`src/rtl/fir_fp_pkg.sv`:
```
// Shared definitions for the FIR floating-point output path.
// Holds the FP29i field layout, FP16 constants and the output-stage FSM
// state encoding used by fir_fp16_out_pack and fp16_rne_round.
package fir_fp_pkg;

    // FP29i: {sgn, exp[6:0], man[21:0]}, unsigned magnitude, unnormalized
    localparam int FP29_MAN_W   = 22;
    localparam int FP29_EXP_W   = 7;
    localparam int FP29_W       = 1 + FP29_EXP_W + FP29_MAN_W;
    localparam int FP29_MAN_LSB = 0;
    localparam int FP29_EXP_LSB = FP29_MAN_W;
    localparam int FP29_SGN_BIT = FP29_MAN_W + FP29_EXP_W;

    localparam int EBIAS_IN_DEF = 63;
    localparam int FRAC_IN_DEF  = 20;

    // FP16
    localparam int          FP16_BIAS    = 15;
    localparam int          FP16_EXP_MAX = 31;
    localparam int          FP16_FRAC_W  = 10;
    localparam logic [14:0] FP16_INF_MAG = 15'h7C00;
    localparam logic [14:0] FP16_ZERO    = 15'h0000;

    // Working exponent width (signed)
    localparam int E_W = 10;

    typedef enum logic [1:0] {
        ST_IDLE = 2'd0,
        ST_NORM = 2'd1,
        ST_RND  = 2'd2,
        ST_OUT  = 2'd3
    } out_state_t;

endpackage

```
`src/rtl/fp16_rne_round.sv`:
```
// Round-to-nearest-even of a normalized 22-bit mantissa down to the
// 10-bit FP16 fraction.
// Ports:
//   man     in  22  normalized mantissa (hidden one at bit 21, or zero)
//   exp_in  in  10  signed biased FP16 exponent before rounding
//   frac    out 10  rounded fraction
//   exp_adj out 10  exponent, incremented when rounding carries out of frac
module fp16_rne_round
    import fir_fp_pkg::*;
(
    input  logic [FP29_MAN_W-1:0] man,
    input  logic [E_W-1:0]        exp_in,
    output logic [9:0]            frac,
    output logic [E_W-1:0]        exp_adj
);

    logic        guard;
    logic        sticky;
    logic        round_up;
    logic [10:0] frac_sum;

    assign guard    = man[10];
    assign sticky   = |man[9:0];
    assign round_up = guard & (sticky | man[11]);
    assign frac_sum = {1'b0, man[20:11]} + {10'b0, round_up};

    // On carry-out the fraction wraps to zero and the hidden one moves up.
    assign frac    = frac_sum[9:0];
    assign exp_adj = exp_in + {{(E_W-1){1'b0}}, frac_sum[10]};

endmodule

```
`src/rtl/fir_fp16_out_pack.sv`:
```
// FIR output stage: normalizes one FP29i sum, rounds it to FP16 (RNE),
// saturates to Inf / flushes to zero, and holds dout with a stretched
// valid so a slower domain can sample it.
// Ports:
//   clk_fast  in   fast clock
//   rst_n     in   async active-low reset
//   in_valid  in   1-cycle strobe for in_fp29i
//   in_fp29i  in   {sgn, exp[6:0], man[21:0]}
//   clr_err   in   sync clear of sticky flags (a same-cycle set wins)
//   in_ready  out  high only in IDLE
//   dout      out  FP16 result, stable between updates
//   valid     out  high VALID_HOLD cycles after each new dout
//   busy      out  ~in_ready
//   ovf       out  sticky: result saturated to +/-Inf
//   unf       out  sticky: nonzero result flushed to zero
//   drop_err  out  sticky: input arrived while busy and was discarded
//
// state   | meaning
// IDLE    | waiting for in_valid, in_ready high
// NORM    | shifting mantissa left until bit 21 is set (or it is zero)
// RND     | rounding normalized mantissa, result registered
// OUT     | range check; dout/valid/flags update on the edge leaving OUT
module fir_fp16_out_pack
    import fir_fp_pkg::*;
#(
    parameter int EBIAS_IN   = EBIAS_IN_DEF,
    parameter int FRAC_IN    = FRAC_IN_DEF,
    parameter int VALID_HOLD = 8
) (
    input  logic              clk_fast,
    input  logic              rst_n,
    input  logic              in_valid,
    input  logic [FP29_W-1:0] in_fp29i,
    input  logic              clr_err,
    output logic              in_ready,
    output logic [15:0]       dout,
    output logic              valid,
    output logic              busy,
    output logic              ovf,
    output logic              unf,
    output logic              drop_err
);

    // Constant part of the exponent rebias; may be negative, wraps in 10b.
    localparam logic [E_W-1:0] E_OFS =
        E_W'(FP16_BIAS + FP29_MAN_W - 1 - EBIAS_IN - FRAC_IN);
    localparam logic signed [E_W-1:0] E_MAX_S = E_W'(FP16_EXP_MAX);
    localparam logic [7:0]            HOLD_LD = 8'(VALID_HOLD);

    out_state_t state, state_nxt;

    logic                  sgn_r;
    logic [FP29_EXP_W-1:0] exp_r;
    logic [FP29_MAN_W-1:0] man_r;
    logic [4:0]            k_r;
    logic [9:0]            frac_r;
    logic [E_W-1:0]        e16_r;
    logic [7:0]            hold_cnt;

    logic                  norm_done;
    logic [E_W-1:0]        e_pre;
    logic [9:0]            rnd_frac;
    logic [E_W-1:0]        rnd_exp;

    logic                  accept;
    logic                  out_fire;
    logic [15:0]           res_word;
    logic                  res_ovf;
    logic                  res_unf;

    assign norm_done = man_r[FP29_MAN_W-1] | (man_r == '0);
    assign e_pre     = {{(E_W-FP29_EXP_W){1'b0}}, exp_r} + E_OFS
                       - {{(E_W-5){1'b0}}, k_r};

    fp16_rne_round u_round (
        .man     (man_r),
        .exp_in  (e_pre),
        .frac    (rnd_frac),
        .exp_adj (rnd_exp)
    );

    // State register
    always_ff @(posedge clk_fast or negedge rst_n) begin
        if (!rst_n) state <= ST_IDLE;
        else        state <= state_nxt;
    end

    // Next-state logic
    always_comb begin
        state_nxt = state;
        unique case (state)
            ST_IDLE: if (in_valid) state_nxt = ST_NORM;
            ST_NORM: if (norm_done) state_nxt = ST_RND;
            ST_RND:  state_nxt = ST_OUT;
            ST_OUT:  state_nxt = ST_IDLE;
            default: state_nxt = ST_IDLE;
        endcase
    end

    // Output / control decode
    always_comb begin
        in_ready = (state == ST_IDLE);
        busy     = (state != ST_IDLE);
        accept   = (state == ST_IDLE) & in_valid;
        out_fire = (state == ST_OUT);
        valid    = (hold_cnt != 8'd0);

        res_ovf  = 1'b0;
        res_unf  = 1'b0;
        if (man_r == '0) begin
            res_word = {sgn_r, FP16_ZERO};
        end else if ($signed(e16_r) >= E_MAX_S) begin
            res_word = {sgn_r, FP16_INF_MAG};
            res_ovf  = 1'b1;
        end else if ($signed(e16_r) <= $signed(E_W'(0))) begin
            res_word = {sgn_r, FP16_ZERO};
            res_unf  = 1'b1;
        end else begin
            res_word = {sgn_r, e16_r[4:0], frac_r};
        end
    end

    // Datapath: capture, normalize, round
    always_ff @(posedge clk_fast or negedge rst_n) begin
        if (!rst_n) begin
            sgn_r  <= 1'b0;
            exp_r  <= '0;
            man_r  <= '0;
            k_r    <= '0;
            frac_r <= '0;
            e16_r  <= '0;
        end else begin
            if (accept) begin
                sgn_r <= in_fp29i[FP29_SGN_BIT];
                exp_r <= in_fp29i[FP29_EXP_LSB +: FP29_EXP_W];
                man_r <= in_fp29i[FP29_MAN_LSB +: FP29_MAN_W];
                k_r   <= '0;
            end
            if (state == ST_NORM && !norm_done) begin
                man_r <= man_r << 1;
                k_r   <= k_r + 5'd1;
            end
            if (state == ST_RND) begin
                frac_r <= rnd_frac;
                e16_r  <= rnd_exp;
            end
        end
    end

    // Output register and valid stretch
    always_ff @(posedge clk_fast or negedge rst_n) begin
        if (!rst_n) begin
            dout     <= 16'h0000;
            hold_cnt <= 8'd0;
        end else if (out_fire) begin
            dout     <= res_word;
            hold_cnt <= HOLD_LD;
        end else if (hold_cnt != 8'd0) begin
            hold_cnt <= hold_cnt - 8'd1;
        end
    end

    // Sticky flags: set beats clear
    always_ff @(posedge clk_fast or negedge rst_n) begin
        if (!rst_n) begin
            ovf      <= 1'b0;
            unf      <= 1'b0;
            drop_err <= 1'b0;
        end else begin
            ovf      <= (out_fire & res_ovf) | (ovf & ~clr_err);
            unf      <= (out_fire & res_unf) | (unf & ~clr_err);
            drop_err <= (in_valid & busy) | (drop_err & ~clr_err);
        end
    end

endmodule

```
`config.mk`:
```
export PLATFORM = asap7
export DESIGN_NAME = fir_fp16_out_pack
export DESIGN_NICKNAME = d
export VERILOG_FILES = /design/src/rtl/fir_fp_pkg.sv /design/src/rtl/fp16_rne_round.sv /design/src/rtl/fir_fp16_out_pack.sv
export SDC_FILE = /design/constraint.sdc
export NUM_CORES = 1
export LEC_CHECK = 0
export ABC_AREA = 1
export BUFFER_PORTS_ARGS = -buffer_cell BUFx2_ASAP7_75t_R
export CAP_MARGIN = 20
export CORE_MARGIN = 0.75
export CORE_UTILIZATION = 54
export CORNER = WC
export CTS_BUF_LIST = BUFx16f_ASAP7_75t_R
export DETAILED_ROUTE_END_ITERATION = 7
export GPL_TIMING_DRIVEN = 0
export HOLD_SLACK_MARGIN = 6.0
export PLACE_DENSITY = 0.78
export SLEW_MARGIN = 25
export SYNTH_ARGS = -nofsm -noshare
export SYNTH_HDL_FRONTEND = slang
export SYNTH_HIERARCHICAL = 1
export SYNTH_MINIMUM_KEEP_SIZE = 0
export SYNTH_SLANG_ARGS = --single-unit
```
`constraint.sdc`:
```
# times in ps, capacitances in fF
create_clock -name clk_fast -period 670 [get_ports clk_fast]
set_input_delay 33.5 -clock clk_fast [delete_from_list [all_inputs] [get_ports clk_fast]]
set_output_delay 33.5 -clock clk_fast [all_outputs]
set_load 5 [all_outputs]
```
==> results of run 1 <==
==> per-stage QoR <==
| stage | worst slack [ps] | instances | instance area (sq um) | power (mW) | setup TNS (ps) |
|---|---|---|---|---|---|
| after floorplan | 2.439 | 638 | 81.01 | 0.6788 | 0 |
| after detailed placement | -37.22 | 783 | 88.27 | 0.7409 | -54.24 |
| after global placement | -31.30 | 781 | 87.58 | 0.7307 | -40.38 |
| after global routing | -3.160 | 820 | 93.11 | 0.9094 | -3.160 |
| after CTS | 6.059 | 812 | 92.51 | 0.8641 | 0 |
| final | 25.50 | 820 | 93.11 | 0.8705 | 0 |
==> synth_stat cells, drive strengths merged <==
library cell	number	area (sq um)
BUF	23	2.610
NOR3	4	0.6415
TIEHI	1	0.04374
OR4	2	0.2041
FA	2	0.4082
XNOR2	5	0.8019
DFFASRHQN	84	31.84
NAND3	6	1.094
INV	84	3.762
AO21	32	2.799
AO22	4	0.5249
AND2	18	1.575
NAND2	69	6.153
XOR2	27	4.359
AND4	1	0.1166
NOR2	43	4.170
AOI21	47	5.482
OR2	2	0.1750
OAI21	47	5.482
OR3	3	0.2624
AND3	30	2.624
OA21	21	2.143
==> cells by family (layout without fill, tap and decap cells) <==
group / count (synthesis) / in the layout
flip-flops: 84 / 84
AND/OR/NAND/NOR: 178 / 178
other: 1 / 84
buffers and inverters: 107 / 201
adder cells (fa/ha/maj): 2 / 2
AO/OA/AOI/OAI: 151 / 151
XOR/XNOR: 32 / 32
==> timing repair <==
action	CTS	global route
hold buffers	12	0
endpoints found under the setup margin	2	2
gates resized for setup	1	0
hold endpoints to repair	35	0
setup buffers	2	8
pin swaps	1	4
==> routing by layer <==
| metal | global-route usage | vias up | share of wire |
|---|---|---|---|
| M5 | 0.03222 | 0 | 0.027 |
| M4 | 0.02095 | 32 | 0.076 |
| M1 | - | 2017 | - |
| M2 | 0.2133 | 2724 | 0.38 |
| M6 | 0 | 0 | 0 |
| M3 | 0.2003 | 207 | 0.52 |
| M7 | 0 | - | 0 |
==> worst paths after layout <==
path                             start         to  slack [ps]  cells after the start
setup / recovery                k_r[0]   e16_r[9]          25                     15
setup reg to reg                k_r[0]   e16_r[9]          25                     15
hold reg to reg              man_r[15]  man_r[15]          86                      1
max in group asynchronous        rst_n     k_r[1]         563                      3
min in group asynchronous        rst_n    dout[3]          19                      3
hold / removal             in_fp29i[1]   man_r[1]          16                      4
==> power by group through the flow <==
stage / Sequential, mW / Combinational, mW / Clock [mW]
2_1_floorplan: 0.237 / 0.441 / 0
3_3_place_gp: 0.243 / 0.488 / 0
3_5_place_dp: 0.244 / 0.497 / 0
4_1_cts: 0.242 / 0.502 / 0.120
5_1_grt: 0.245 / 0.540 / 0.124
6_report: 0.241 / 0.511 / 0.119
==> sequential cells by signal, indices dropped and copies added (netlist names), 2 cells and up <==
| signal | flops |
|---|---|
| man_r | 22 |
| exp_r | 7 |
| dout | 16 |
| state | 2 |
| k_r | 5 |
| e16_r | 10 |
| hold_cnt | 8 |
| frac_r | 10 |
==> area by class of cell <==
type / count / area, sq um / area share
multi-input cells: 363 / 39.07 / 0.4197
flip-flops and latches: 84 / 31.84 / 0.3420
repair buffers: 79 / 6.313 / 0.06780
inverters: 84 / 3.820 / 0.04103
tie cells: 84 / 3.674 / 0.03946
clock buffers: 9 / 2.887 / 0.03101
plain buffers: 23 / 2.610 / 0.02803
well taps: 88 / 2.566 / 0.02756
clock inverters: 6 / 0.3208 / 0.003445
==> worst max-delay path: stages (launching register included) <==
cell and delay (ps):
DFFASRHQNx1 113, INVx2 33, NOR2x1 29, NAND2x1 33
INVx1 24, FAx1 51, XNOR2x2 67, INVx1 22
NOR2x1 27, AND2x4 36, INVx2 12, NOR3x1 27
NAND3x1 37, XOR2x1 39, AND3x1 38, AO21x1 24
==> results.yml, run 1 <==
power_and_ir_drop:
  clkPwrFrac: 0.137
  p_leak_nw: 899.1
  swShare: 0.4234
  powerDensity_mw_per_mm2: 9349
  power.switching_uw: 368.6
  irDropWorstVdd_mv: 2.594
  combPwrFrac: 0.587
  p_seq_frac: 0.277
  intPower_uw: 501.0
clock_tree:
  cts_buffers: 9
  clk_pin_slew_ps: 16
  cts_root_buf: "BUFx16f"
  cts_tree: "built"
  clk_path_buf_depth: 2
  clock_latency_ps: 66
  htreeDepth: 3
  clkSinkCount: 84
route:
  routed_wl_um: 1291
  avgViaCountPerCell: 6.073
  wl_m2_um: 487
  wl_per_cell_um: 1.574
  drt-pass1-iter-count: 3
  ant_nets: 0
  route.m3.wl_um: 670
  drtIter0Drc: 110
  num_vias: 4980
  drc: 0
  wl_m4_um: 98
sta:
  worstMarginPinSlew_ps: 178.9
  fmax_mhz: 1552
  finalHoldViolations: 0
  fin_skew_ps: 4.436
  setup_violations: 0
  final-max-slew-violation-count: 0
  slew_headroom: 0.4410
  hold_ws_ps: 16.35
  finalCritPeriodShare: 0.9619
  period_needed_ps: 644.5
setup_path:
  crit_arrival_ps: 677
  required_ps: 702
  critical_path_class: "flop to flop"
  cp_max_fo: 4
  cp-end-kind: "flop"
  start_kind: "flop"
yosys:
  synth_comb_area_leader: "simple AND/OR/NAND/NOR gates"
  syn_inst: 555
  ys_ff_latch: 84
  synthXorXnorAreaFrac: 0.06679
  synth_compound_area_frac: 0.2126
  synth-simple-area-share: 0.2202
  avgSynthCellArea_sq_um: 0.1392
  yosysUniqueCellTypes: 32
  synth_warnings: 33
  ys_seq_area_frac: 0.4121
  synthAdderAreaFrac: 0.005283
  syn_area_sq_um: 77.27
floorplan:
  start_util: 0.5450
  die-area_sq_um: 181.2
  fp.dieW_um: 13.46
  coreArea_sq_um: 141.8
  rows: 44
  die_h_um: 13.46
  io_pins: 56
grt:
  grt_pass1_wl_um: 2237
  grt_util_all_layers: 0.09576
  grt_overflow: 0
  grt_max_degree: 32
  grt_pass1_vias: 4864
layout:
  fillers: 736
  antenna_cells: 0
  areaGrowthSynthToFinish_pct: 20.49
  fin_nets: 764
  mostFrequentLayoutCells: "86 x BUFx2, 84 x DFFASRHQNx1, 84 x TIEHIx1"
  final_common_cell: "BUFx2"
  drive_gt1_frac: 0.2773
  post-route-util: 0.6567
worst_hold_path:
  hold_class: "input pin to flop"
placement:
  hpwlAfterDp_um: 1031
  routabilityCongestion: 0.5267
  portBuffers: 55
job:
  drv_cap: 0
run_status:
  status: "complete, no violations"
Note: power is estimated with default switching activity, not from simulation.
==> inputs of run 2 (changes only) <==
Settings changed: BUFFER_PORTS_ARGS -buffer_cell BUFx2_ASAP7_75t_R to default, CORE_UTILIZATION 54 to 58, DONT_BUFFER_PORTS from default to 1, PLACE_DENSITY 0.78 to 0.79.
==> run 2 against run 1 <==
Compared with the run above:
- fmax up 0.71%
- critical path type unchanged
- clock power hardly changed
- sequential power about the same
- via count rose by 0.18%
- clock skew rose by 0.14 ps
==> results.yml, run 2 (same netlist as run 1, synthesis figures left out) <==
run_status:
  status: "complete, no violations"
clock_tree:
  htreeDepth: 3
  clkSinkCount: 84
  cts_root_buf: "BUFx16f"
  cts_buffers: 9
  cts_tree: "built"
  clock_latency_ps: 66
  clk_path_buf_depth: 2
  clk_pin_slew_ps: 16
route:
  num_vias: 4989
  drt-pass1-iter-count: 3
  avgViaCountPerCell: 6.275
  routed_wl_um: 1250
  drtIter0Drc: 79
  wl_per_cell_um: 1.572
  drc: 0
  ant_nets: 0
layout:
  areaGrowthSynthToFinish_pct: 17.81
  mostFrequentLayoutCells: "84 x DFFASRHQNx1, 84 x TIEHIx1, 81 x INVx1"
  largest_register: "man_r"
  final_cells: 795
  top_regs: "man_r x22, dout x16"
  drive_gt1_frac: 0.2546
  largest_register_ff_count: 22
  antenna_cells: 0
  fillers: 657
  fin_nets: 743
floorplan:
  io_pins: 56
  rows: 42
  start_util: 0.5924
  coreArea_sq_um: 130.4
  die_h_um: 13.04
  fp.dieW_um: 13.04
  die-area_sq_um: 170.1
power_and_ir_drop:
  clkPwrFrac: 0.137
  combPwrFrac: 0.584
  p_leak_nw: 864.1
  power.switching_uw: 365.7
  intPower_uw: 494.9
  swShare: 0.4245
  p_seq_frac: 0.279
  powerDensity_mw_per_mm2: 9464
  irDropWorstVdd_mv: 3.090
grt:
  grt_pass1_wl_um: 2139
  grt_max_degree: 85
  grt_pass1_vias: 4781
  grt_overflow: 0
  grt_util_all_layers: 0.09850
sta:
  worstMarginPinSlew_ps: 169.5
  fin_skew_ps: 4.574
  setup_violations: 0
  finalHoldViolations: 0
  slew_headroom: 0.4703
  period_needed_ps: 640.0
  finalWorstSetupSlack_ps: 30.02
  final-max-slew-violation-count: 0
  fmax_mhz: 1563
  hold_ws_ps: 17.14
  finalCritPeriodShare: 0.9552
setup_path:
  rr_startpoint: "k_r[2]"
  cp_slowest_cell: "DFFASRHQNx1"
  rr_endpoint: "e16_r[9]"
  reg2reg_depth: 15
  cp-end-kind: "flop"
  crit_arrival_ps: 672
  worstPathCellList: "BUFx2 -> AND2x2 -> NOR2x1 -> INVx1 -> FAx1 -> XNOR2x2 -> INVx1 -> NOR2x1 -> AND2x4 -> INVx2 -> NOR3x1 -> NAND3x1 -> XOR2x1 -> AND3x1 -> AO21x1"
  max_stage_delay_ps: 97
  crit_family: "simple AND/OR/NAND/NOR gates"
  start_kind: "flop"
  required_ps: 702
  critical_path_class: "flop to flop"
  crit_buf_inv: 4
  cp_max_fo: 3
  r2r_slack_ps: 30
placement:
  portBuffers: 0
  place_ws_ps: -42.96
  routabilityCongestion: 0.5371
  dp.cells: 722
  hpwlAfterDp_um: 947.8
job:
  drv_cap: 0
worst_hold_path:
  min-delay-start: "in_fp29i[7]"
  worstHoldEndpoint: "man_r[7]"
  hold_class: "input pin to flop"
  whs_path_depth: 4
-- run 2: how the worst max path moves through the flow --
stage,from,to,slack [ps],cells after the start
final,k_r[2],e16_r[9],30,15
after global routing,k_r[2],e16_r[9],-0.6,15
after CTS,k_r[2],e16_r[9],2,15
after detailed placement,k_r[2],e16_r[9],-43,15
after global placement,k_r[2],e16_r[9],-32,15
after floorplan,k_r[2],e16_r[9],2,15
-- run 2: power groups by stage --
| stage | Sequential [mW] | Combinational, mW | Clock, mW |
|---|---|---|---|
| finish | 0.240 | 0.503 | 0.118 |
| global route | 0.245 | 0.531 | 0.123 |
| CTS | 0.241 | 0.497 | 0.119 |
| detailed placement | 0.244 | 0.479 | 0 |
| global placement | 0.242 | 0.471 | 0 |
| floorplan | 0.237 | 0.441 | 0 |
-- run 2: through the flow --
stage,setup TNS [ps],utilization,power (mW),instance area (sq um)
2_1_floorplan,0,-,0.6788,81.01
3_5_place_dp,-61.09,0.6398,0.7226,83.46
4_1_cts,0,0.6922,0.8576,90.28
5_1_grt,-0.6189,0.6980,0.8985,91.04
3_3_place_gp,-43.09,0.6398,0.7136,83.46
6_report,0,0.6980,0.8615,91.04
-- run 2: cell type report --
type,count,area (sq um),share of cell area
Buffer,23,2.610,0.02867
Clock buffer,9,2.887,0.03171
Clock inverter,6,0.3208,0.003523
Inverter,84,3.820,0.04196
Multi-Input combinational cell,363,39.07,0.4292
Sequential cell,84,31.84,0.3498
Tap cell,84,2.449,0.02691
Tie cell,84,3.674,0.04036
Timing Repair Buffer,58,4.359,0.04789
-- run 2: tightest hold or removal path: stages --
cell,delay (ps)
BUFx2,23
AND3x1,23
AOI21x1,13
OAI21x1,11
-- run 2: timing repair --
action / 4_1_cts / 5_1_grt
setup buffers: 3 / 10
hold buffers: 45 / 0
endpoints found under the setup margin: 2 / 2
pin swaps: 1 / 5
hold endpoints to repair: 118 / 0
-- run 2: routing by layer --
| metal | track usage | vias up | wire, um |
|---|---|---|---|
| M2 | 0.2163 | 2735 | 459 |
| M4 | 0.02275 | 34 | 100 |
| M7 | 0 | - | 0 |
| M6 | 0 | 0 | 0 |
| M5 | 0.03154 | 0 | 32 |
| M1 | - | 1976 | - |
| M3 | 0.2106 | 244 | 657 |
